The PDK used here is ASAP7 with modified .lib files: the timing, capacitance and power values were changed, while the .lef, .gds and wire RC files are unchanged. All results below are for the modified .lib, and differ from what the original PDK gives.

### config.mk
export PLATFORM = asap7
export DESIGN_NAME = fifo_rd_stream
export DESIGN_NICKNAME = d
export VERILOG_FILES = /design/src/rtl/fifo_rd_stream.sv
export SDC_FILE = /design/constraint.sdc
export NUM_CORES = 1
export LEC_CHECK = 0
export BUFFER_PORTS_ARGS = -buffer_cell BUFx4_ASAP7_75t_R
export CORE_UTILIZATION = 45
export CORNER = WC
export CTS_BUF_LIST = BUFx4_ASAP7_75t_R
export DETAILED_ROUTE_END_ITERATION = 10
export PLACE_DENSITY = 0.71
export SLEW_MARGIN = 20
export SYNTH_ARGS = -nofsm -noshare
export SYNTH_HDL_FRONTEND = slang
export SYNTH_SLANG_ARGS = --single-unit
export WC_NLDM_LIB_FILES = /design/modified/asap7sc7p5t_AO_RVT_SS_nldm_211120.lib /design/modified/asap7sc7p5t_INVBUF_RVT_SS_nldm_220122.lib /design/modified/asap7sc7p5t_OA_RVT_SS_nldm_211120.lib /design/modified/asap7sc7p5t_SIMPLE_RVT_SS_nldm_211120.lib /design/modified/asap7sc7p5t_SEQ_RVT_SS_nldm_220123.lib
### constraint.sdc
# times in ps, capacitances in fF
create_clock -name clk -period 690 [get_ports clk]
set_input_delay 207 -clock clk [delete_from_list [all_inputs] [get_ports clk]]
set_output_delay 207 -clock clk [all_outputs]
set_load 10 [all_outputs]
### src/rtl/fifo_rd_stream.sv
// fifo_rd_stream: read-side master for a synchronous FIFO.
// Issues FIFO reads, captures the data that returns one cycle later into a
// 2-entry skid buffer, and presents the head word on a valid/ready stream.
// The read enable looks ahead at the current handshake, so a continuously
// ready consumer sees one word per cycle once the buffer has filled.
module fifo_rd_stream #(
    parameter int DATA_W = 8,
    parameter int CNT_W  = 16
) (
    input  logic              clk,
    input  logic              rstn,
    input  logic              i_fifo_empty,
    input  logic [DATA_W-1:0] i_fifo_rddata,
    output logic              o_fifo_rden,
    output logic              o_m_valid,
    output logic [DATA_W-1:0] o_m_data,
    input  logic              i_m_ready,
    input  logic              i_flush,
    output logic              o_busy,
    output logic [CNT_W-1:0]  o_pop_cnt
);

    // Words held in the buffer (0..2) and whether a read returns this cycle.
    // occ_r + inflight_r never exceeds 2, so the sum always fits in 2 bits.
    logic [1:0]        occ_r;
    logic              inflight_r;
    logic              head_r;
    logic              tail_r;
    logic [DATA_W-1:0] buf_r [2];
    logic [CNT_W-1:0]  pop_cnt_r;

    logic              pop_s;
    logic [1:0]        need_s;
    logic              rden_s;

    // Handshake detection and read-issue decision for this cycle.
    always_comb begin
        pop_s  = 1'b0;
        need_s = 2'd0;
        rden_s = 1'b0;
        if (occ_r != 2'd0) begin
            pop_s = i_m_ready;
        end else begin
            pop_s = 1'b0;
        end
        // Slots committed after this edge: held + returning - leaving.
        // A pop implies occ_r >= 1, so the subtraction cannot underflow.
        need_s = occ_r + {1'b0, inflight_r} - {1'b0, pop_s};
        if (rstn && !i_fifo_empty && !i_flush && (need_s <= 2'd1)) begin
            rden_s = 1'b1;
        end else begin
            rden_s = 1'b0;
        end
    end

    // Occupancy, pointers and in-flight tracking; flush drops everything.
    always_ff @(posedge clk or negedge rstn) begin
        if (!rstn) begin
            occ_r      <= 2'd0;
            inflight_r <= 1'b0;
            head_r     <= 1'b0;
            tail_r     <= 1'b0;
        end else if (i_flush) begin
            occ_r      <= 2'd0;
            inflight_r <= 1'b0;
            head_r     <= 1'b0;
            tail_r     <= 1'b0;
        end else begin
            inflight_r <= rden_s;
            if (inflight_r) begin
                tail_r <= ~tail_r;
            end
            if (pop_s) begin
                head_r <= ~head_r;
            end
            case ({inflight_r, pop_s})
                2'b10:   occ_r <= occ_r + 2'd1;
                2'b01:   occ_r <= occ_r - 2'd1;
                default: occ_r <= occ_r;
            endcase
        end
    end

    // Capture returning read data into the tail slot; discarded on flush.
    always_ff @(posedge clk or negedge rstn) begin
        if (!rstn) begin
            buf_r[0] <= '0;
            buf_r[1] <= '0;
        end else if (!i_flush && inflight_r) begin
            buf_r[tail_r] <= i_fifo_rddata;
        end
    end

    // Completed-handshake counter; wraps and survives flush.
    always_ff @(posedge clk or negedge rstn) begin
        if (!rstn) begin
            pop_cnt_r <= '0;
        end else if (pop_s) begin
            pop_cnt_r <= pop_cnt_r + {{(CNT_W-1){1'b0}}, 1'b1};
        end
    end

    assign o_fifo_rden = rden_s;
    assign o_m_valid   = (occ_r != 2'd0);
    assign o_m_data    = buf_r[head_r];
    assign o_busy      = (occ_r != 2'd0) || inflight_r;
    assign o_pop_cnt   = pop_cnt_r;

endmodule

### asap7_excerpts/config.mk
# From asap7/config.mk (excerpt)
# The design's config.mk overrides what is set with ?=.
export DONT_USE_CELLS          = *x1p*_ASAP7* *xp*_ASAP7*
export DONT_USE_CELLS          += SDF* ICG*
export PLACE_DENSITY ?= 0.60
export MIN_ROUTING_LAYER       ?= M2
export MIN_CLK_ROUTING_LAYER   ?= M4
export MAX_ROUTING_LAYER       ?= M7
### asap7_excerpts/tech.lef
# From asap7/lef/asap7_tech_1x_201209.lef (excerpt)
LAYER M2
  TYPE ROUTING ;
  DIRECTION HORIZONTAL ;
  WIDTH 0.018 ;
  PITCH 0.045 0.036 ;
END M2
LAYER M3
  TYPE ROUTING ;
  DIRECTION VERTICAL ;
  PITCH 0.036 ;
  WIDTH 0.018 ;
END M3
LAYER M4
  TYPE ROUTING ;
  DIRECTION HORIZONTAL ;
  PITCH 0.048 ;
  WIDTH 0.024 ;
END M4
LAYER M5
  TYPE ROUTING ;
  DIRECTION VERTICAL ;
  PITCH 0.048 ;
  WIDTH 0.024 ;
END M5
LAYER M6
  TYPE ROUTING ;
  DIRECTION HORIZONTAL ;
  PITCH 0.064 ;
  WIDTH 0.032 ;
END M6
LAYER M7
  TYPE ROUTING ;
  DIRECTION VERTICAL ;
  PITCH 0.064 ;
  WIDTH 0.032 ;
  TYPE ROUTING ;
  DIRECTION VERTICAL ;
END M7
# From asap7/lef/asap7sc7p5t_28_R_1x_220121a.lef (excerpt)
SITE asap7sc7p5t
  CLASS CORE ;
  SIZE 0.054 BY 0.270 ;
END asap7sc7p5t
### asap7_excerpts/setRC.tcl
# From asap7/setRC.tcl (excerpt)
# kohm/um and fF/um, for estimates until the routed wires are extracted.
set_layer_rc -layer M2 -resistance 4.62311E-02 -capacitance 1.84542E-01
set_layer_rc -layer M3 -resistance 3.63251E-02 -capacitance 1.53955E-01
set_layer_rc -layer M4 -resistance 2.03083E-02 -capacitance 1.89434E-01
set_layer_rc -layer M5 -resistance 1.93005E-02 -capacitance 1.71593E-01
set_layer_rc -layer M6 -resistance 1.18619E-02 -capacitance 1.76146E-01
set_layer_rc -layer M7 -resistance 1.25311E-02 -capacitance 1.47030E-01
set_wire_rc -signal -resistance 3.23151E-02 -capacitance 1.73323E-01
set_wire_rc -clock -resistance 5.13971E-02 -capacitance 1.44549E-01
### asap7_excerpts/modified/cells.lib
/* modified .lib: these are not the original PDK's values */
/* Excerpt of the modified library that the flow read. It holds, for a selection of cell families,
   the type with the most instances after synthesis (run 1). Some cells of the worst setup path
   after layout (run 1) are included. Delay tables are given for some arcs of that path, cut to the
   rows and columns near its slews and loads. Of an arc's conditions, only those that set its delay
   on the path are kept. The other tables are samples, cut to their first index points. All files
   have the units and conditions of the first. Other cells, attributes and tables are omitted. */
/* /design/modified/asap7sc7p5t_AO_RVT_SS_nldm_211120.lib (modified) */
library (asap7sc7p5t_AO_RVT_SS_nldm_211120) {
  delay_model : table_lookup;
  capacitive_load_unit (1,ff);
  leakage_power_unit : "1pW";
  time_unit : "1ps";
  voltage_unit : "1V";
  nom_voltage : 0.63;
  lu_table_template (delay_template_7x7_x1) {
    variable_1 : input_net_transition;
    variable_2 : total_output_net_capacitance;
  }
  cell (AO21x1_ASAP7_75t_R) {
    area : 0.08748;
    leakage_power () {
      value : 1292.41;
    }
    pin (Y) {
      direction : output;
      function : "(A1 * A2) + (B)";
      timing () {
        related_pin : "B";
        timing_sense : positive_unate;
        timing_type : combinational;
        when : "(!A1 * A2)";
        cell_rise (delay_template_7x7_x1) {
          index_1 ("10, 20, 40, 80");
          index_2 ("0.72, 1.44, 2.88");
          values ( \
            "32.8668, 40.4061, 54.8306", \
            "38.2555, 45.788, 60.2653", \
            "46.9355, 54.5749, 69.0688", \
            "59.0842, 66.8319, 81.3954" \
          );
        }
      }
    }
    pin (A1) {
      direction : input;
      capacitance : 0.45791;
    }
    pin (A2) {
      direction : input;
      capacitance : 0.470144;
    }
    pin (B) {
      direction : input;
      capacitance : 0.470935;
    }
  }
}
/* /design/modified/asap7sc7p5t_INVBUF_RVT_SS_nldm_220122.lib (modified) */
library (asap7sc7p5t_INVBUF_RVT_SS_nldm_211120) {
  lu_table_template (delay_template_7x7_x1) {
    variable_1 : input_net_transition;
    variable_2 : total_output_net_capacitance;
  }
  cell (BUFx2_ASAP7_75t_R) {
    area : 0.0729;
    leakage_power () {
      value : 2244.22;
    }
    pin (Y) {
      direction : output;
      function : "A";
    }
    pin (A) {
      direction : input;
      capacitance : 0.562215;
    }
  }
  cell (BUFx6f_ASAP7_75t_R) {
    area : 0.1458;
    pin (Y) {
      direction : output;
      function : "A";
      timing () {
        related_pin : "A";
        timing_sense : positive_unate;
        timing_type : combinational;
        cell_rise (delay_template_7x7_x1) {
          index_1 ("20, 40, 80, 160");
          index_2 ("5.76, 11.52, 23.04");
          values ( \
            "31.6373, 38.7007, 52.166", \
            "38.5963, 45.7615, 59.2172", \
            "48.6434, 55.9103, 69.4188", \
            "62.8563, 70.3435, 83.8948" \
          );
        }
      }
    }
    pin (A) {
      direction : input;
      capacitance : 1.24236;
    }
  }
  cell (INVx1_ASAP7_75t_R) {
    area : 0.04374;
    leakage_power () {
      value : 784.945;
    }
    pin (Y) {
      direction : output;
      function : "!A";
      timing () {
        related_pin : "A";
        timing_sense : negative_unate;
        timing_type : combinational;
        cell_rise (delay_template_7x7_x1) {
          index_1 ("5, 10, 20");
          index_2 ("0.72, 1.44");
          values ( \
            "14.4072, 21.2038", \
            "16.973, 23.8164", \
            "22.0545, 29.0418" \
          );
        }
      }
    }
    pin (A) {
      direction : input;
      capacitance : 0.677156;
    }
  }
}
/* /design/modified/asap7sc7p5t_OA_RVT_SS_nldm_211120.lib (modified) */
library (asap7sc7p5t_OA_RVT_SS_nldm_211120) {
  lu_table_template (delay_template_7x7_x1) {
    variable_1 : input_net_transition;
    variable_2 : total_output_net_capacitance;
  }
  power_lut_template (power_template_7x7_x1) {
    variable_1 : input_transition_time;
    variable_2 : total_output_net_capacitance;
  }
  cell (OA21x2_ASAP7_75t_R) {
    area : 0.10206;
    leakage_power () {
      value : 2520.64;
    }
    pin (Y) {
      direction : output;
      function : "(A1 * B) + (A2 * B)";
      timing () {
        related_pin : "A1";
        timing_sense : positive_unate;
        timing_type : combinational;
        cell_rise (delay_template_7x7_x1) {
          index_1 ("5, 10");
          index_2 ("1.44, 2.88, 5.76");
          values ( \
            "54.3551, 64.7991, 83.0279", \
            "57.1111, 67.5695, 85.8042" \
          );
        }
      }
      internal_power () {
        related_pin : "B";
        when : "(!A1 * A2)";
        rise_power (power_template_7x7_x1) {
          index_1 ("5, 10, 20");
          index_2 ("1.44, 2.88, 5.76");
          values ( \
            "0.0757097, 0.0790356, 0.0821343", \
            "0.0746504, 0.0778591, 0.0810112", \
            "0.0728613, 0.0757669, 0.0789145" \
          );
        }
      }
    }
    pin (A1) {
      direction : input;
      capacitance : 0.656646;
    }
    pin (A2) {
      direction : input;
      capacitance : 0.694943;
    }
    pin (B) {
      direction : input;
      capacitance : 0.680458;
    }
  }
}
/* /design/modified/asap7sc7p5t_SIMPLE_RVT_SS_nldm_211120.lib (modified) */
library (asap7sc7p5t_SIMPLE_RVT_SS_nldm_211120) {
  lu_table_template (delay_template_7x7_x1) {
    variable_1 : input_net_transition;
    variable_2 : total_output_net_capacitance;
  }
  power_lut_template (power_template_7x7_x1) {
    variable_1 : input_transition_time;
    variable_2 : total_output_net_capacitance;
  }
  cell (AND2x2_ASAP7_75t_R) {
    area : 0.08748;
    leakage_power () {
      value : 2868.24;
    }
    pin (Y) {
      direction : output;
      function : "(A * B)";
    }
    pin (A) {
      direction : input;
      capacitance : 0.416171;
    }
    pin (B) {
      direction : input;
      capacitance : 0.456061;
    }
  }
  cell (AND4x2_ASAP7_75t_R) {
    area : 0.11664;
    pin (Y) {
      direction : output;
      function : "(A * B * C * D)";
      timing () {
        related_pin : "C";
        timing_sense : positive_unate;
        timing_type : combinational;
        cell_rise (delay_template_7x7_x1) {
          index_1 ("20, 40");
          index_2 ("1.44, 2.88");
          values ( \
            "72.9634, 82.7908", \
            "78.2091, 88.0503" \
          );
        }
      }
    }
    pin (A) {
      direction : input;
      capacitance : 0.513284;
    }
    pin (B) {
      direction : input;
      capacitance : 0.474435;
    }
    pin (C) {
      direction : input;
      capacitance : 0.47106;
    }
    pin (D) {
      direction : input;
      capacitance : 0.487496;
    }
  }
  cell (NAND2x1_ASAP7_75t_R) {
    area : 0.08748;
    leakage_power () {
      value : 1244.28;
    }
    pin (Y) {
      direction : output;
      function : "(!A) + (!B)";
      timing () {
        related_pin : "B";
        timing_sense : negative_unate;
        timing_type : combinational;
        cell_rise (delay_template_7x7_x1) {
          index_1 ("20, 40");
          index_2 ("0.72, 1.44");
          values ( \
            "30.1826, 38.3899", \
            "39.7415, 50.5468" \
          );
        }
      }
    }
    pin (A) {
      direction : input;
      capacitance : 0.869405;
    }
    pin (B) {
      direction : input;
      capacitance : 0.868977;
    }
  }
  cell (NOR2x1_ASAP7_75t_R) {
    area : 0.08748;
    leakage_power () {
      value : 1447.21;
    }
    pin (Y) {
      direction : output;
      function : "(!A * !B)";
      timing () {
        related_pin : "A";
        timing_sense : negative_unate;
        timing_type : combinational;
        cell_rise (delay_template_7x7_x1) {
          index_1 ("5, 10");
          index_2 ("0.72, 1.44, 2.88");
          values ( \
            "16.8731, 22.4997, 33.6301", \
            "18.8479, 24.5163, 35.6925" \
          );
        }
      }
    }
    pin (A) {
      direction : input;
      capacitance : 1.17526;
    }
    pin (B) {
      direction : input;
      capacitance : 1.19457;
    }
  }
  cell (OR3x1_ASAP7_75t_R) {
    area : 0.08748;
    leakage_power () {
      value : 1261.83;
    }
    pin (Y) {
      direction : output;
      function : "(A) + (B) + (C)";
    }
    pin (A) {
      direction : input;
      capacitance : 0.67549;
    }
    pin (B) {
      direction : input;
      capacitance : 0.628411;
    }
    pin (C) {
      direction : input;
      capacitance : 0.629052;
    }
  }
  cell (OR4x2_ASAP7_75t_R) {
    area : 0.11664;
    pin (Y) {
      direction : output;
      function : "(A) + (B) + (C) + (D)";
      timing () {
        related_pin : "B";
        timing_sense : positive_unate;
        timing_type : combinational;
        cell_fall (delay_template_7x7_x1) {
          index_1 ("20, 40");
          index_2 ("1.44, 2.88");
          values ( \
            "69.3428, 76.5828", \
            "73.2121, 80.4738" \
          );
        }
      }
    }
    pin (A) {
      direction : input;
      capacitance : 0.679458;
    }
    pin (B) {
      direction : input;
      capacitance : 0.624555;
    }
    pin (C) {
      direction : input;
      capacitance : 0.621637;
    }
    pin (D) {
      direction : input;
      capacitance : 0.643641;
    }
  }
  cell (TIEHIx1_ASAP7_75t_R) {
    area : 0.04374;
    leakage_power () {
      value : 1.48965;
    }
    pin (H) {
      direction : output;
      function : "1";
    }
  }
  cell (XNOR2x2_ASAP7_75t_R) {
    area : 0.16038;
    leakage_power () {
      value : 3050.36;
    }
    pin (Y) {
      direction : output;
      function : "(A * B) + (!A * !B)";
      timing () {
        related_pin : "A";
        timing_sense : positive_unate;
        timing_type : combinational;
        when : "B";
        cell_rise (delay_template_7x7_x1) {
          index_1 ("5, 10");
          index_2 ("1.44, 2.88");
          values ( \
            "36.4153, 43.1357", \
            "37.9265, 44.6494" \
          );
        }
      }
      internal_power () {
        related_pin : "B";
        when : "!A";
        rise_power (power_template_7x7_x1) {
          index_1 ("5, 10");
          index_2 ("1.44, 2.88, 5.76");
          values ( \
            "0.250498, 0.254072, 0.257531", \
            "0.248206, 0.251704, 0.255177" \
          );
        }
      }
    }
    pin (A) {
      direction : input;
      capacitance : 0.929257;
    }
    pin (B) {
      direction : input;
      capacitance : 0.884555;
    }
  }
}
/* /design/modified/asap7sc7p5t_SEQ_RVT_SS_nldm_220123.lib (modified) */
library (asap7sc7p5t_SEQ_RVT_SS_nldm_220123) {
  lu_table_template (delay_template_7x7) {
    variable_1 : input_net_transition;
    variable_2 : total_output_net_capacitance;
  }
  power_lut_template (passive_power_template_7x1) {
    variable_1 : input_transition_time;
  }
  cell (DFFASRHQNx1_ASAP7_75t_R) {
    area : 0.37908;
    leakage_power () {
      value : 3563.91;
    }
    pin (QN) {
      direction : output;
      function : "IQN";
      timing () {
        related_pin : "CLK";
        timing_sense : non_unate;
        timing_type : rising_edge;
        cell_fall (delay_template_7x7) {
          index_1 ("20, 40, 80");
          index_2 ("0.72, 1.44");
          values ( \
            "133.112, 147.606", \
            "143.816, 158.308", \
            "160.89, 175.438" \
          );
        }
      }
    }
    pin (CLK) {
      direction : input;
      capacitance : 0.499079;
      internal_power () {
        when : "(!D * !RESETN * !SETN * !QN)";
        rise_power (passive_power_template_7x1) {
          index_1 ("5, 10");
          values ( \
            "0.161324, 0.160129" \
          );
        }
      }
    }
    pin (D) {
      direction : input;
      capacitance : 0.606983;
    }
    pin (RESETN) {
      direction : input;
      capacitance : 0.809629;
    }
    pin (SETN) {
      direction : input;
      capacitance : 1.18037;
    }
    ff (IQN,IQNN) {
      clear : "!SETN";
      clocked_on : "CLK";
      next_state : "!D";
      preset : "!RESETN";
    }
  }
}
Results with the modified .lib:
# Word-level counts from Yosys, hierarchy flattened
# Index checks and enable logic that the tools add are counted.
[classes]
n_eq_ne = 2
addsub = 5
n_mux = 15
reduce_logical = 12
bitwise = 4
order_cmp = 4
[ops]
columns = ["cell", "n"]
rows = [
  ["$mux W8", 4],
  ["$add A16 B1 Y16 const B", 1],
  ["$bwmux W16", 1],
  ["$demux W8 S1", 1],
  ["$mux W1", 7],
  ["$reduce_bool A2 Y1", 3],
  ["$logic_and A1 B1 Y1", 5],
  ["$ge A2 B2 Y1 const B", 2],
  ["$not A1 Y2", 2],
  ["$pmux W2 S2", 1],
  ["$reduce_bool A3 Y1", 1],
  ["$add A2 B1 Y2", 1],
  ["$add A2 B1 Y2 const B", 1],
  ["$eq A2 B1 Y1 const B", 1],
  ["$eq A2 B2 Y1 const B", 1],
  ["$le A2 B1 Y1 const B", 1],
  ["$logic_not A1 Y1", 2],
  ["$lt A2 B1 Y1 const B", 1],
  ["$mux W2", 1],
  ["$not A1 Y1", 2],
  ["$sub A2 B1 Y2", 1],
  ["$sub A2 B1 Y2 const B", 1],
  ["$logic_or A1 B1 Y1", 1],
]
[word_totals]
word_cells = 49
out_inout_bits = 27
regBits = 37

# Longest topological paths before layout
# Gate-level depths: netlist (run 1).
[logic_depth]
ltp_word = 7
mapped_depth = 6

# Least setup slack after synthesis (run 1)
# No wires, ideal clock.
[synth_timing]
path_type = "input -> output"
start = "input i_m_ready"
end = "output o_fifo_rden"
stages = 4
t_arrival_ps = 527.1
slack_ps = -44.1
cell_sequence = "OR4x2 NAND2x1 AO21x1 AND4x1"
[synth_between]
elab_chain_len = 5
[synth_rtl]
columns = ["element", "line", "text"]
rows = [
  ["from (decl)", "17", "input logic i_m_ready,"],
  ["$mux W1", "41", "if (occ_r != 2'd0) begin"],
  ["$sub A2 B1 Y2", "48", "need_s = occ_r + {1'b0, inflight_r} - {1'b0, pop_s};"],
  ["$le A2 B1 Y1", "49", "if (rstn && !i_fifo_empty && !i_flush && (need_s <= 2'd1)) begin"],
  ["$logic_and A1 B1 Y1", "49", ""],
  ["$mux W1", "49", ""],
  ["to (decl)", "14", "output logic o_fifo_rden,"],
]
# No other way between the ends.

# Worst setup path in the final report (run 1)
[layout_timing]
start = "register occ_r[1]"
end = "output o_fifo_rden"
[layout_between]
elab_chain_len = 6
word_cells_on_any_way = 7
classes_between = "add/sub: 2; order compare: 1; mux: 2; reduce/logical: 2"
[layout_rtl]
columns = ["element", "line", "text"]
rows = [
  ["from (decl)", "25", "logic [1:0] occ_r;"],
  ["from (signal assigned)", "77", "2'b10: occ_r <= occ_r + 2'd1;"],
  ["from (signal assigned)", "78", "2'b01: occ_r <= occ_r - 2'd1;"],
  ["from (signal assigned)", "79", "default: occ_r <= occ_r;"],
  ["parallel branches: the longest is 2 deep, another holds $add A2 B1 Y2", "--", ""],
  ["$sub A2 B1 Y2 (*)", "48", ""],
  ["$le A2 B1 Y1 (*)", "49", ""],
  ["$logic_and A1 B1 Y1 (*)", "49", ""],
  ["$mux W1 (*)", "49", ""],
]
# Mark *: on every way between the ends.

# Cells and area after synthesis (run 1), for the excerpt's cell types
[synth_cell_usage]
columns = ["cell", "n", "area_um2"]
rows = [
  ["DFFASRHQNx1", 37, 14.026],
  ["INVx1", 30, 1.312],
  ["NAND2x1", 18, 1.575],
  ["OA21x2", 16, 1.633],
  ["XNOR2x2", 11, 1.764],
  ["NOR2x1", 11, 0.962],
  ["AO21x1", 10, 0.875],
  ["OR3x1", 9, 0.787],
  ["AND2x2", 6, 0.525],
  ["BUFx2", 6, 0.437],
  ["OR4x2", 2, 0.233],
  ["BUFx6f", 1, 0.146],
  ["TIEHIx1", 1, 0.044],
  ["types not in the excerpt (9)", 18, 2.318],
  ["all cells", 176, 26.638],
]

# Cell delays on the worst setup path of the routed design (run 1)
# With extracted wires. A load is pins plus wire; the timer also models wire resistance, so a delay can differ from the table's value at that load.
[layout_launch]
path_type = "register -> output"
launch_clk_at_ps = 85.9
[layout_path_arcs]
columns = ["cell", "arc", "edges", "input_wire_delay_ps", "input_slew_ps", "fanout", "output_load_fF", "arc_delay_ps", "out_arrival_ps"]
rows = [
  ["DFFASRHQNx1", "CLK->QN", "rise->fall", 0.0, 37.0, 1, 0.68, 141.4, 227.4],
  ["BUFx3", "A->Y", "fall->fall", 0.0, 52.3, 4, 2.97, 46.4, 273.9],
  ["OR4x2", "B->Y", "fall->fall", 0.5, 20.0, 1, 0.99, 67.1, 341.4],
  ["NAND2x1", "B->Y", "fall->rise", 0.1, 25.0, 1, 0.53, 30.2, 371.7],
  ["AO21x1", "B->Y", "rise->rise", 0.0, 39.0, 2, 1.16, 51.1, 422.8],
  ["AND4x2", "C->Y", "rise->rise", 0.1, 36.4, 2, 2.01, 81.1, 504.0],
  ["BUFx6f", "A->Y", "rise->rise", 0.1, 41.1, 1, 10.19, 44.0, 548.1],
]
[layout_path_end]
t_arrival_ps = 549.0
required_ps = 483.0
slack_ps = -66.0

Results with the modified .lib:
==> impl_results.md, run 1 <==
- Status: finished, violations left
- Violated checks: negative setup slack
- Max_cap viols: 0
- LEAKAGE: 383 nW
- Share of cells above drive strength 1: 43.6%
- Syn Inst Count: 176
- Via count: 1736
- Worst slew pin tran: around 220 ps
- Grt total ovfl: 0
- CTS tree: done
- Synth Register Bits: 37
- Slowest cell on crit path: DFFASRHQNx1
- PwrDens: 4550 nW/um2
- Placed Cells: 308
- First-pass DRT Iterations: 4
- Unrepaired setup endpoints after global routing: true
- Netlist cell types: 22
- Top Ports: 40
- Fmax: 1320 MHz
- Final std cells w/o fill: 329
- Yosys top cell area share: 52.7%
- Core footprint: 57.6 um2
- Post-layout util: 63.6%
- Remaining DRCs: 0
- Most frequent cells in the layout: DFFASRHQNx1, TIEHIx1, BUFx4
- Worst path required time: approximately 480 ps
- Synthesis-to-finish area growth: 37.3%
- Critical Path Sink Type: output pin
- Ys Warns: 1
- Critical-path cell list: BUFx3, OR4x2, NAND2x1, AO21x1, AND4x2, BUFx6f
- Worst-skew pair later-pin latency: around 86 ps
- Largest net degree at the start of global routing: 38
- Worst EP arrival: 549 ps
- Via density: 5.28
- GPL Wtd Cong: 0.531
- Max IR drop VDD: 0.000895 V
- IO buf count: 39
- WS Path Type: reg -> out
- H-tree Lvls: 2
- Die Y: 9.69 um
- CTS Buf Count: 5
- # rows: 28
- Seq/Total Area, Yosys: between 50% and 60%
- Slew Viols, Final: 0
- First-pass GRT wire length: 742 um
- Post-Syn Area: 26.6 um2
- Initial drt markers: 13
- Final ANT Viol Nets: 0
- Finish-stage setup viols: 6
- Synth area leader: DFFASRHQNx1
- Post-layout min period: roughly 760 ps
- Total Routing Usage GR: between 6 and 7%
- Drt total wl: 437 um
- Min-delay worst type: in -> reg
- Fin worst setup slack: -66.0 ps
- Dpl hpwl: 312 um
- CP Launch Type: flop
- M4 routed WL: 32 um
- Fin nets: 285
- Clk root buf: BUFx4
- Largest stage delay, worst path: between 100 and 150 ps
- CTS sink count: 37
- M2 wire length: 156 um
- Clk buf depth: 2
- Syn Area/Cell: 0.151 um2
- Ranking of synthesized cells by area: DFFASRHQNx1, XNOR2x2, OA21x2, NAND2x1, INVx1
- Crit-path max FO: 4
- Vias in the first global route: 1738
- Die width: 9.69 um
- Starting Density: between 40% and 50%
- Setup Skew: 5.49 ps
- Die area: 94.0 um2
- Clk slew on worst S/H paths: ~37 ps
- WL per Instance: 1.33 um
- Max transition margin: 30.5%
- Fillers: 338
- ANT cells: 0
- M3 WL: 218 um
- Final hold violations: 0
- Final Cycle Share: 110%
## area by class of cell
| class | count | area (um2) | area share (%) |
|---|---|---|---|
| repair buffers | 60 | 6.08 | 16.6 |
| well taps | 56 | 1.63 | 4.46 |
| tie cells | 37 | 1.62 | 4.42 |
| flip-flops and latches | 37 | 14.0 | 38.3 |
| clock buffers | 6 | 0.612 | 1.67 |
| multi-input cells | 101 | 11.2 | 30.5 |
| clock inverters | 2 | 0.131 | 0.359 |
| inverters | 30 | 1.33 | 3.63 |
## critical path: cells and delay by family, from the launching register on
kind | cells | cell delay, ps
buf+inv | 2 | 90
compound gates | 1 | 51
flops | 1 | 141
simple gates | 3 | 178
## power breakdown
part           switching [mW]  internal (mW)  leakage [nW]  total (mW)
sequential             0.0108         0.0427          80.8      0.0536
combinational          0.0532         0.0299           289      0.0835
clock                  0.0180         0.0115          13.7      0.0295
## flip-flops by register name, indices dropped and copies added (netlist names)
register and count:
buf_r 16, tail_r 1, o_pop_cnt 16, inflight_r 1, occ_r 2, head_r 1
## worst paths after layout
path	start	to	slack, ps	depth (start not counted)
min	i_flush	occ_r[1]	133	2
max	occ_r[1]	o_fifo_rden	-66	6
max reg2reg	occ_r[0]	o_pop_cnt[11]	45	7
max in group asynchronous	rstn	buf_r[7]	472	2
min reg2reg	o_pop_cnt[12]	o_pop_cnt[13]	167	2
min in group asynchronous	rstn	buf_r[6]	153	2
## what timing repair did
action | 4_1_cts | 5_1_grt
gates resized for setup | 24 | 9
cloned | 1 | 0
setup buffers | 11 | 1
pin swaps | 6 | 0
hold buffers | 0 | 0
endpoints found under the setup margin | 9 | 10
## cell usage after synthesis, drive strengths merged
library cell	n
AO21	10
XNOR2	14
DFFASRHQN	37
XOR2	3
NAND2	18
OR4	4
NOR2	11
OR5	1
TIEHI	1
OR3	9
INV	30
AND3	2
OA21	16
OR2	1
BUF	7
AND2	7
AND4	1
OAI21	4
## metrics by stage
stage               hold WS (ps)  total power [mW]  area, um2  TNS (ps)  setup WS [ps]
finish                       133             0.167       36.6      -113          -66.0
detailed placement           166             0.131       33.9     -58.1          -58.1
floorplan                    158             0.111       28.2     -7.70          -7.70
global route                 130             0.173       36.6      -224          -81.4
global placement             163             0.131       33.9     -53.6          -53.6
CTS                          132             0.166       36.2      -110          -67.1
## logic make-up after synthesis
logic type      after synthesis  synth area share, %
other cells                   1                0.164
compound gates               30                 11.2
flops                        37                 52.7
buf+inv                      37                 7.12
simple gates                 54                 18.5
xor+xnor                     17                 10.4
## layer usage
layer | part of all wire [%] | track usage [%] | vias to the layer above
M4 | 7.3 | 1.90 | 29
M3 | 50 | 12.1 | 80
M5 | 6.9 | 3.78 | 0
M1 | - | - | 693
M2 | 36 | 12.2 | 934
M6 | 0 | 0 | 0
M7 | 0 | 0 | -
No activity file was read; power rests on OpenSTA's default activity.
==> run 2, diff against run 1 <==
--- a/config.mk
+++ b/config.mk
@@ -6,11 +6,13 @@
 export NUM_CORES = 1
 export LEC_CHECK = 0
 export BUFFER_PORTS_ARGS = -buffer_cell BUFx4_ASAP7_75t_R
-export CORE_UTILIZATION = 45
+export CELL_PAD_IN_SITES_DETAIL_PLACEMENT = 2
+export CELL_PAD_IN_SITES_GLOBAL_PLACEMENT = 2
+export CORE_UTILIZATION = 38
 export CORNER = WC
 export CTS_BUF_LIST = BUFx4_ASAP7_75t_R
 export DETAILED_ROUTE_END_ITERATION = 10
-export PLACE_DENSITY = 0.71
+export PLACE_DENSITY = 0.85
 export SLEW_MARGIN = 20
 export SYNTH_ARGS = -nofsm -noshare
 export SYNTH_HDL_FRONTEND = slang
Results with the modified .lib:
==> run 2 against run 1 <==
The flow still finishes with violations (negative setup slack); hold slack got worse by 3.1 ps; wire length rose by 22%; register-to-register slack improved by 8 ps; via count rose by 3.9%; final area fell by 1.6%; combinational power barely moved; clock power fell by 3%; sequential share of layout area rose by 0.61 points; maximum frequency fell by 2.9%; die area rose by 15%; setup slack got worse by 22 ps; largest power group unchanged; highest routed layer unchanged.
==> impl_results.md, run 2 (synthesis results as in run 1) <==
- Violated checks: negative setup slack
- Pre-CTS setup slack: -64.0 ps
- Via count: 1803
- Fin worst setup slack: -88.1 ps
- Sw Pwr: 0.0818 mW
- Top Ports: 40
- Share of cells above drive strength 1: 41.5%
- Total Routing Usage GR: under 10%
- Final Cycle Share: 113%
- Setup Skew: 5.67 ps
- Hold worst-path end: occ_r[1]
- R2r setup slk: 53 ps
- Clk buf depth: 2
- HP Start: i_flush
- Vias in the first global route: 1836
- CTS sink count: 37
- Placed Cells: about 310
- LEAKAGE: between 300 and 400 nW
- Logic pwr share: 50.3%
- CTS Buf Count: 5
- Switching Fraction: 49.4%
- Register area: 14.0 um2
- Sequential share of power: 32.4%
- Initial drt markers: 28
- PwrDens: 4590 nW/um2
- Reg-to-reg endpoint: o_pop_cnt[11]
- Final hold violations: 0
- Largest net degree at the start of global routing: 38
- Post-route cell area: 36.0 um2
- Max_cap viols: 0
- GPL Wtd Cong: between 0.4 and 0.5
- R2R Path Start: occ_r[1]
- Hold path depth: 2
- Fillers: 453
- Die area: 108 um2
- IO buf count: 39
- Synthesis-to-finish area growth: 35.2%
- Final ANT Viol Nets: 0
- Worst-skew pair later-pin latency: 87 ps
- Finish-stage setup viols: 9
- Grt total ovfl: 0
- Fmax: 1290 MHz
- H-tree Lvls: 2
- Core footprint: 67.4 um2
- Worst path required time: 483 ps
- Area of the multi-input gates: 11.2 um2
- Worst EP arrival: 571 ps
- Remaining DRCs: 0
- Critical Path Sink Type: output pin
- WL per Instance: 1.63 um
- WS Path Type: reg -> out
- Via density: 5.55
- Fin nets: 278
- Final std cells w/o fill: 325
- CTS tree: done
- Clk slew on worst S/H paths: 38 ps
- Status: finished, violations left
- Die width: between 10 and 15 um
- Drt total wl: approximately 530 um
- Max IR drop VDD: 0.000933 V
- Worst slew pin tran: 227 ps
- Reg2reg path depth: 6
- Max transition margin: a little under 30%
- Most frequent cells in the layout: DFFASRHQNx1, TIEHIx1, BUFx4
- Die Y: between 10 and 15 um
- Dpl hpwl: 371 um
- Crit-path max FO: 3
- CP Launch Type: flop
- Clk pwr share: between 10% and 20%
- First-pass DRT Iterations: 3
- Post-layout min period: between 700 and 800 ps
- Crit path from: occ_r[1]
- CTS Hold Buffers Added: 0
- Min-delay worst type: in -> reg
- Starting Density: 39.5%
- Internal cell power: 0.0833 mW
- Post-DP Area: 34.0 um2
- # rows: 30
- First-pass GRT wire length: 887 um
- Unrepaired setup endpoints after global routing: true
- Clk root buf: BUFx4
- Setup TNS Final: -269 ps
- Slew Viols, Final: 0
- ANT cells: 0
[run 2: cell count changes in the layout (fill, tap and decap cells not counted), sizes merged]
cell  previous run  this run
BUF             66        59
INV             32        31
[run 2: power groups by stage]
stage | combinational [mW] | clock [mW] | sequential, mW
5_1_grt | 0.0866 | 0.0303 | 0.0547
3_3_place_gp | 0.0772 | 0 | 0.0538
2_1_floorplan | 0.0586 | 0 | 0.0528
4_1_cts | 0.0836 | 0.0288 | 0.0538
3_5_place_dp | 0.0780 | 0 | 0.0540
6_report | 0.0833 | 0.0285 | 0.0537
[run 2: worst max path at each step]
stage | end | slack, ps | cells past startpoint
finish | o_fifo_rden | -88 | 5
floorplan | o_fifo_rden | -8 | 4
global placement | o_fifo_rden | -54 | 6
detailed placement | o_fifo_rden | -64 | 6
global route | o_fifo_rden | -101 | 5
CTS | o_fifo_rden | -89 | 5
[run 2: layer usage]
metal	routed length [um]	track usage, %	share of wire, %
M6	0	0	0
M2	187	12.7	35
M7	0	0	0
M5	29	3.02	5.5
M4	35	2.64	6.6
M3	279	13.1	53
[run 2: metrics by stage]
stage / total power [mW] / util [%] / hold WS, ps
2_1_floorplan: 0.111 / - / 158
3_3_place_gp: 0.131 / 50.5 / 167
3_5_place_dp: 0.132 / 50.5 / 167
4_1_cts: 0.166 / 53.3 / 130
5_1_grt: 0.172 / 53.5 / 130
6_report: 0.165 / 53.5 / 130
[run 2: cell type report]
cell class / count / share of cell area, %
tie cells: 37 / 4.49
clock inverters: 1 / 0.162
repair buffers: 53 / 15.2
multi-input cells: 101 / 31.0
clock buffers: 6 / 1.70
inverters: 30 / 3.64
well taps: 60 / 4.86
flip-flops and latches: 37 / 38.9
[run 2: critical path, cell delays in order, from the launching register on]
cell	delay [ps]
DFFASRHQNx1	184
OR4x2	81
NAND2x1	31
AO21x1	58
AND4x2	83
BUFx6f	45
[run 2: repair_timing]
item | in CTS | in global routing
pin swaps | 6 | 0
gates cloned | 1 | 0
gates resized for setup | 26 | 1
setup buffers | 4 | 1
endpoints found under the setup margin | 9 | 10
==> run 3, diff against run 2 <==
--- a/config.mk
+++ b/config.mk
@@ -5,14 +5,16 @@
 export SDC_FILE = /design/constraint.sdc
 export NUM_CORES = 1
 export LEC_CHECK = 0
+export ABC_AREA = 1
 export BUFFER_PORTS_ARGS = -buffer_cell BUFx4_ASAP7_75t_R
 export CELL_PAD_IN_SITES_DETAIL_PLACEMENT = 2
 export CELL_PAD_IN_SITES_GLOBAL_PLACEMENT = 2
-export CORE_UTILIZATION = 38
+export CORE_UTILIZATION = 39
 export CORNER = WC
 export CTS_BUF_LIST = BUFx4_ASAP7_75t_R
 export DETAILED_ROUTE_END_ITERATION = 10
-export PLACE_DENSITY = 0.85
+export MAX_ROUTING_LAYER = M5
+export PLACE_DENSITY = 0.86
 export SLEW_MARGIN = 20
 export SYNTH_ARGS = -nofsm -noshare
 export SYNTH_HDL_FRONTEND = slang
Results with the modified .lib:
==> run 3 against run 2 <==
The run still ends with negative setup slack unresolved; wire length up 20%; final area up 8.8%; setup slack better by 24 ps; clock-buffer cell count up 2; highest routed layer unchanged; register-to-register slack better by 58 ps.
==> impl_results.md, run 3 <==
- WP buf/inv: 1
- Max IR drop VDD: 0.000988 V
- Most frequent cells in the layout: BUFx4, DFFASRHQNx1, TIEHIx1
- Largest stage delay, worst path: 155 ps
- Setup TNS Final: -63.9 ps
- IO buf count: 39
- Setup Skew: between 5 and 6 ps
- Fmax: roughly 1300 MHz
- Via density: 5.66
- Unrepaired setup endpoints after global routing: true
- Reg2reg path depth: 4
- Worst path depth: 6
- Final hold violations: 0
- WL per Instance: 1.78 um
- ANT cells: 0
- PwrDens: between 4000 and 5000 nW/um2
- Synthesis-to-finish area growth: 35.4%
- Internal cell power: approximately 0.085 mW
- Total Routing Usage GR: 9.63%
- Die width: 10.6 um
- Final ANT Viol Nets: 0
- R2r setup slk: 111 ps
- CTS sink count: 37
- Worst slew pin tran: around 210 ps
- WS Path Type: reg -> out
- Status: finished, violations left
- Share of cells above drive strength 1: 37.2%
- Worst-skew pair later-pin latency: 87 ps
- GPL Wtd Cong: 0.545
- Total power: roughly 0.17 mW
- Via count: 2025
- Worst path required time: between 400 and 500 ps
- Critical-path cell list: AND2x2, OR3x1, XOR2x2, XOR2x1, NOR2x2, BUFx6f
- CP Launch Type: flop
- Grt total ovfl: 0
- LEAKAGE: 419 nW
- Syn Inst Count: 194
- Max transition margin: 34.8%
- Clk root buf: BUFx4
- Ranking of synthesized cells by area: DFFASRHQNx1, AOI21x1, NOR2x1, XOR2x2, OR3x1
- Fin worst setup slack: -63.9 ps
- Max_cap viols: 0
- Final Cycle Share: 109%
- Netlist cell types: 25
- H-tree Lvls: 2
- Post-layout min period: 754 ps
- Yosys top cell area share: 48.5%
- Min-delay worst type: reg -> reg
- CP Capture Point: o_fifo_rden
- Synth area leader: DFFASRHQNx1
- Dpl hpwl: 492 um
- Switching Fraction: 50.1%
- Syn Area/Cell: 0.149 um2
- Die area: ~110 um2
- Crit path from: occ_r[0]
- Violated checks: negative setup slack
- Slew Viols, Final: 0
- Top Ports: 40
- Largest net degree at the start of global routing: 38
- Critical Path Sink Type: output pin
- Seq/Total Area, Yosys: 48.5%
- Vias in the first global route: 2135
- Most common cell in the synthesized netlist: DFFASRHQNx1
- Slowest cell on crit path: DFFASRHQNx1
- Sw Pwr: 0.0862 mW
- Die Y: 10.6 um
- Clk slew on worst S/H paths: 37 ps
- Worst EP arrival: 547 ps
- Fin nets: 308
- Starting Density: 40.3%
- Clk buf depth: 2
- Initial drt markers: 47
- Worst hold slack: about 140 ps
- Most common library cells after synthesis: DFFASRHQNx1, NOR2x1, INVx1, AOI21x1, OR3x1
- Remaining DRCs: 0
- Commonest non-fill, non-tap cell in the layout: BUFx4
- First-pass DRT Iterations: 3
- # rows: 31
- First-pass GRT wire length: between 1000 and 1500 um
- Clk pwr share: 18.3%
- Fillers: 496
- Synth Register Bits: 37
- Ys Warns: 1
- Async S/R FF share, synth: 100%
- Drt total wl: 636 um
- Sequential share of power: 31.7%
- Crit-path max FO: 2
- Logic pwr share: roughly half
- CTS tree: done
- Top delay family on crit path: flip-flops
- Post-Syn Area: 28.9 um2
- CTS Buf Count: 5
- Finish-stage setup viols: 1
- R2R Path Start: o_pop_cnt[3]
- Top FF cell, synth: DFFASRHQNx1
- Core footprint: 71.9 um2
- Reg-to-reg endpoint: o_pop_cnt[9]
-- run 3: cell count changes after synthesis, moves of 5 or more --
cell,before,now
INVx1,30,25
OR3x1,9,15
XNOR2x2,11,0
OA21x2,16,1
NOR2x1,11,26
NAND2x1,18,6
AOI21x1,0,21
OR2x2,1,6
XOR2x2,3,14
-- run 3: how the worst min path moves through the flow --
stage | start | end | cells after the start
floorplan | buf_r[0] | buf_r[0] | 1
global placement | buf_r[3] | buf_r[3] | 1
detailed placement | buf_r[3] | buf_r[3] | 1
CTS | buf_r[3] | buf_r[3] | 1
global route | buf_r[3] | buf_r[3] | 1
finish | buf_r[5] | buf_r[5] | 1
-- run 3: kinds of logic (layout without fill, tap and decap cells) --
group	Yosys count	in the layout	synth area share (%)
AO/OA/AOI/OAI	33	33	12.7
XOR/XNOR	15	15	8.36
buffers and inverters	31	97	5.39
flip-flops	37	37	48.5
other	1	37	0.151
AND/OR/NAND/NOR	77	77	24.9
-- run 3: what timing repair did --
| action | CTS | global route |
|---|---|---|
| pin swaps | 4 | 3 |
| endpoints found under the setup margin | 9 | 8 |
| setup buffers | 4 | 2 |
| gates resized for setup | 6 | 3 |
| hold buffers | 0 | 0 |
-- run 3: layer usage --
layer | global-route usage, % | wire length [um]
M7 | - | 0
M6 | - | 0
M5 | 2.83 | 22
M4 | 1.85 | 31
M3 | 15.9 | 341
M2 | 15.3 | 241
-- run 3: cell type report --
class / instances / area (um2) / share of cell area (%)
Timing Repair Buffer: 63 / 5.98 / 15.3
Tie cell: 37 / 1.62 / 4.13
Inverter: 26 / 1.56 / 3.98
Clock buffer: 8 / 0.816 / 2.08
Sequential cell: 37 / 14.0 / 35.8
Multi-Input combinational cell: 125 / 13.4 / 34.1
Tap cell: 62 / 1.81 / 4.61
-- run 3: stage by stage --
step | worst slack [ps] | util (%) | cell area (um2) | cells
2_1_floorplan | -52.1 | - | 30.9 | 230
3_3_place_gp | -70.6 | 52.2 | 37.5 | 342
3_5_place_dp | -78.1 | 52.5 | 37.7 | 344
4_1_cts | -61.5 | 54.2 | 39.0 | 356
5_1_grt | -82.7 | 54.5 | 39.2 | 358
6_report | -63.9 | 54.5 | 39.2 | 358
-- run 3: power by group through the flow --
stage          Clock (mW)  Sequential (mW)  Combinational (mW)
4_1_cts            0.0325           0.0548              0.0863
5_1_grt            0.0341           0.0556              0.0895
6_report           0.0316           0.0546              0.0859
3_3_place_gp            0           0.0550              0.0843
2_1_floorplan           0           0.0539              0.0637
3_5_place_dp            0           0.0557              0.0853
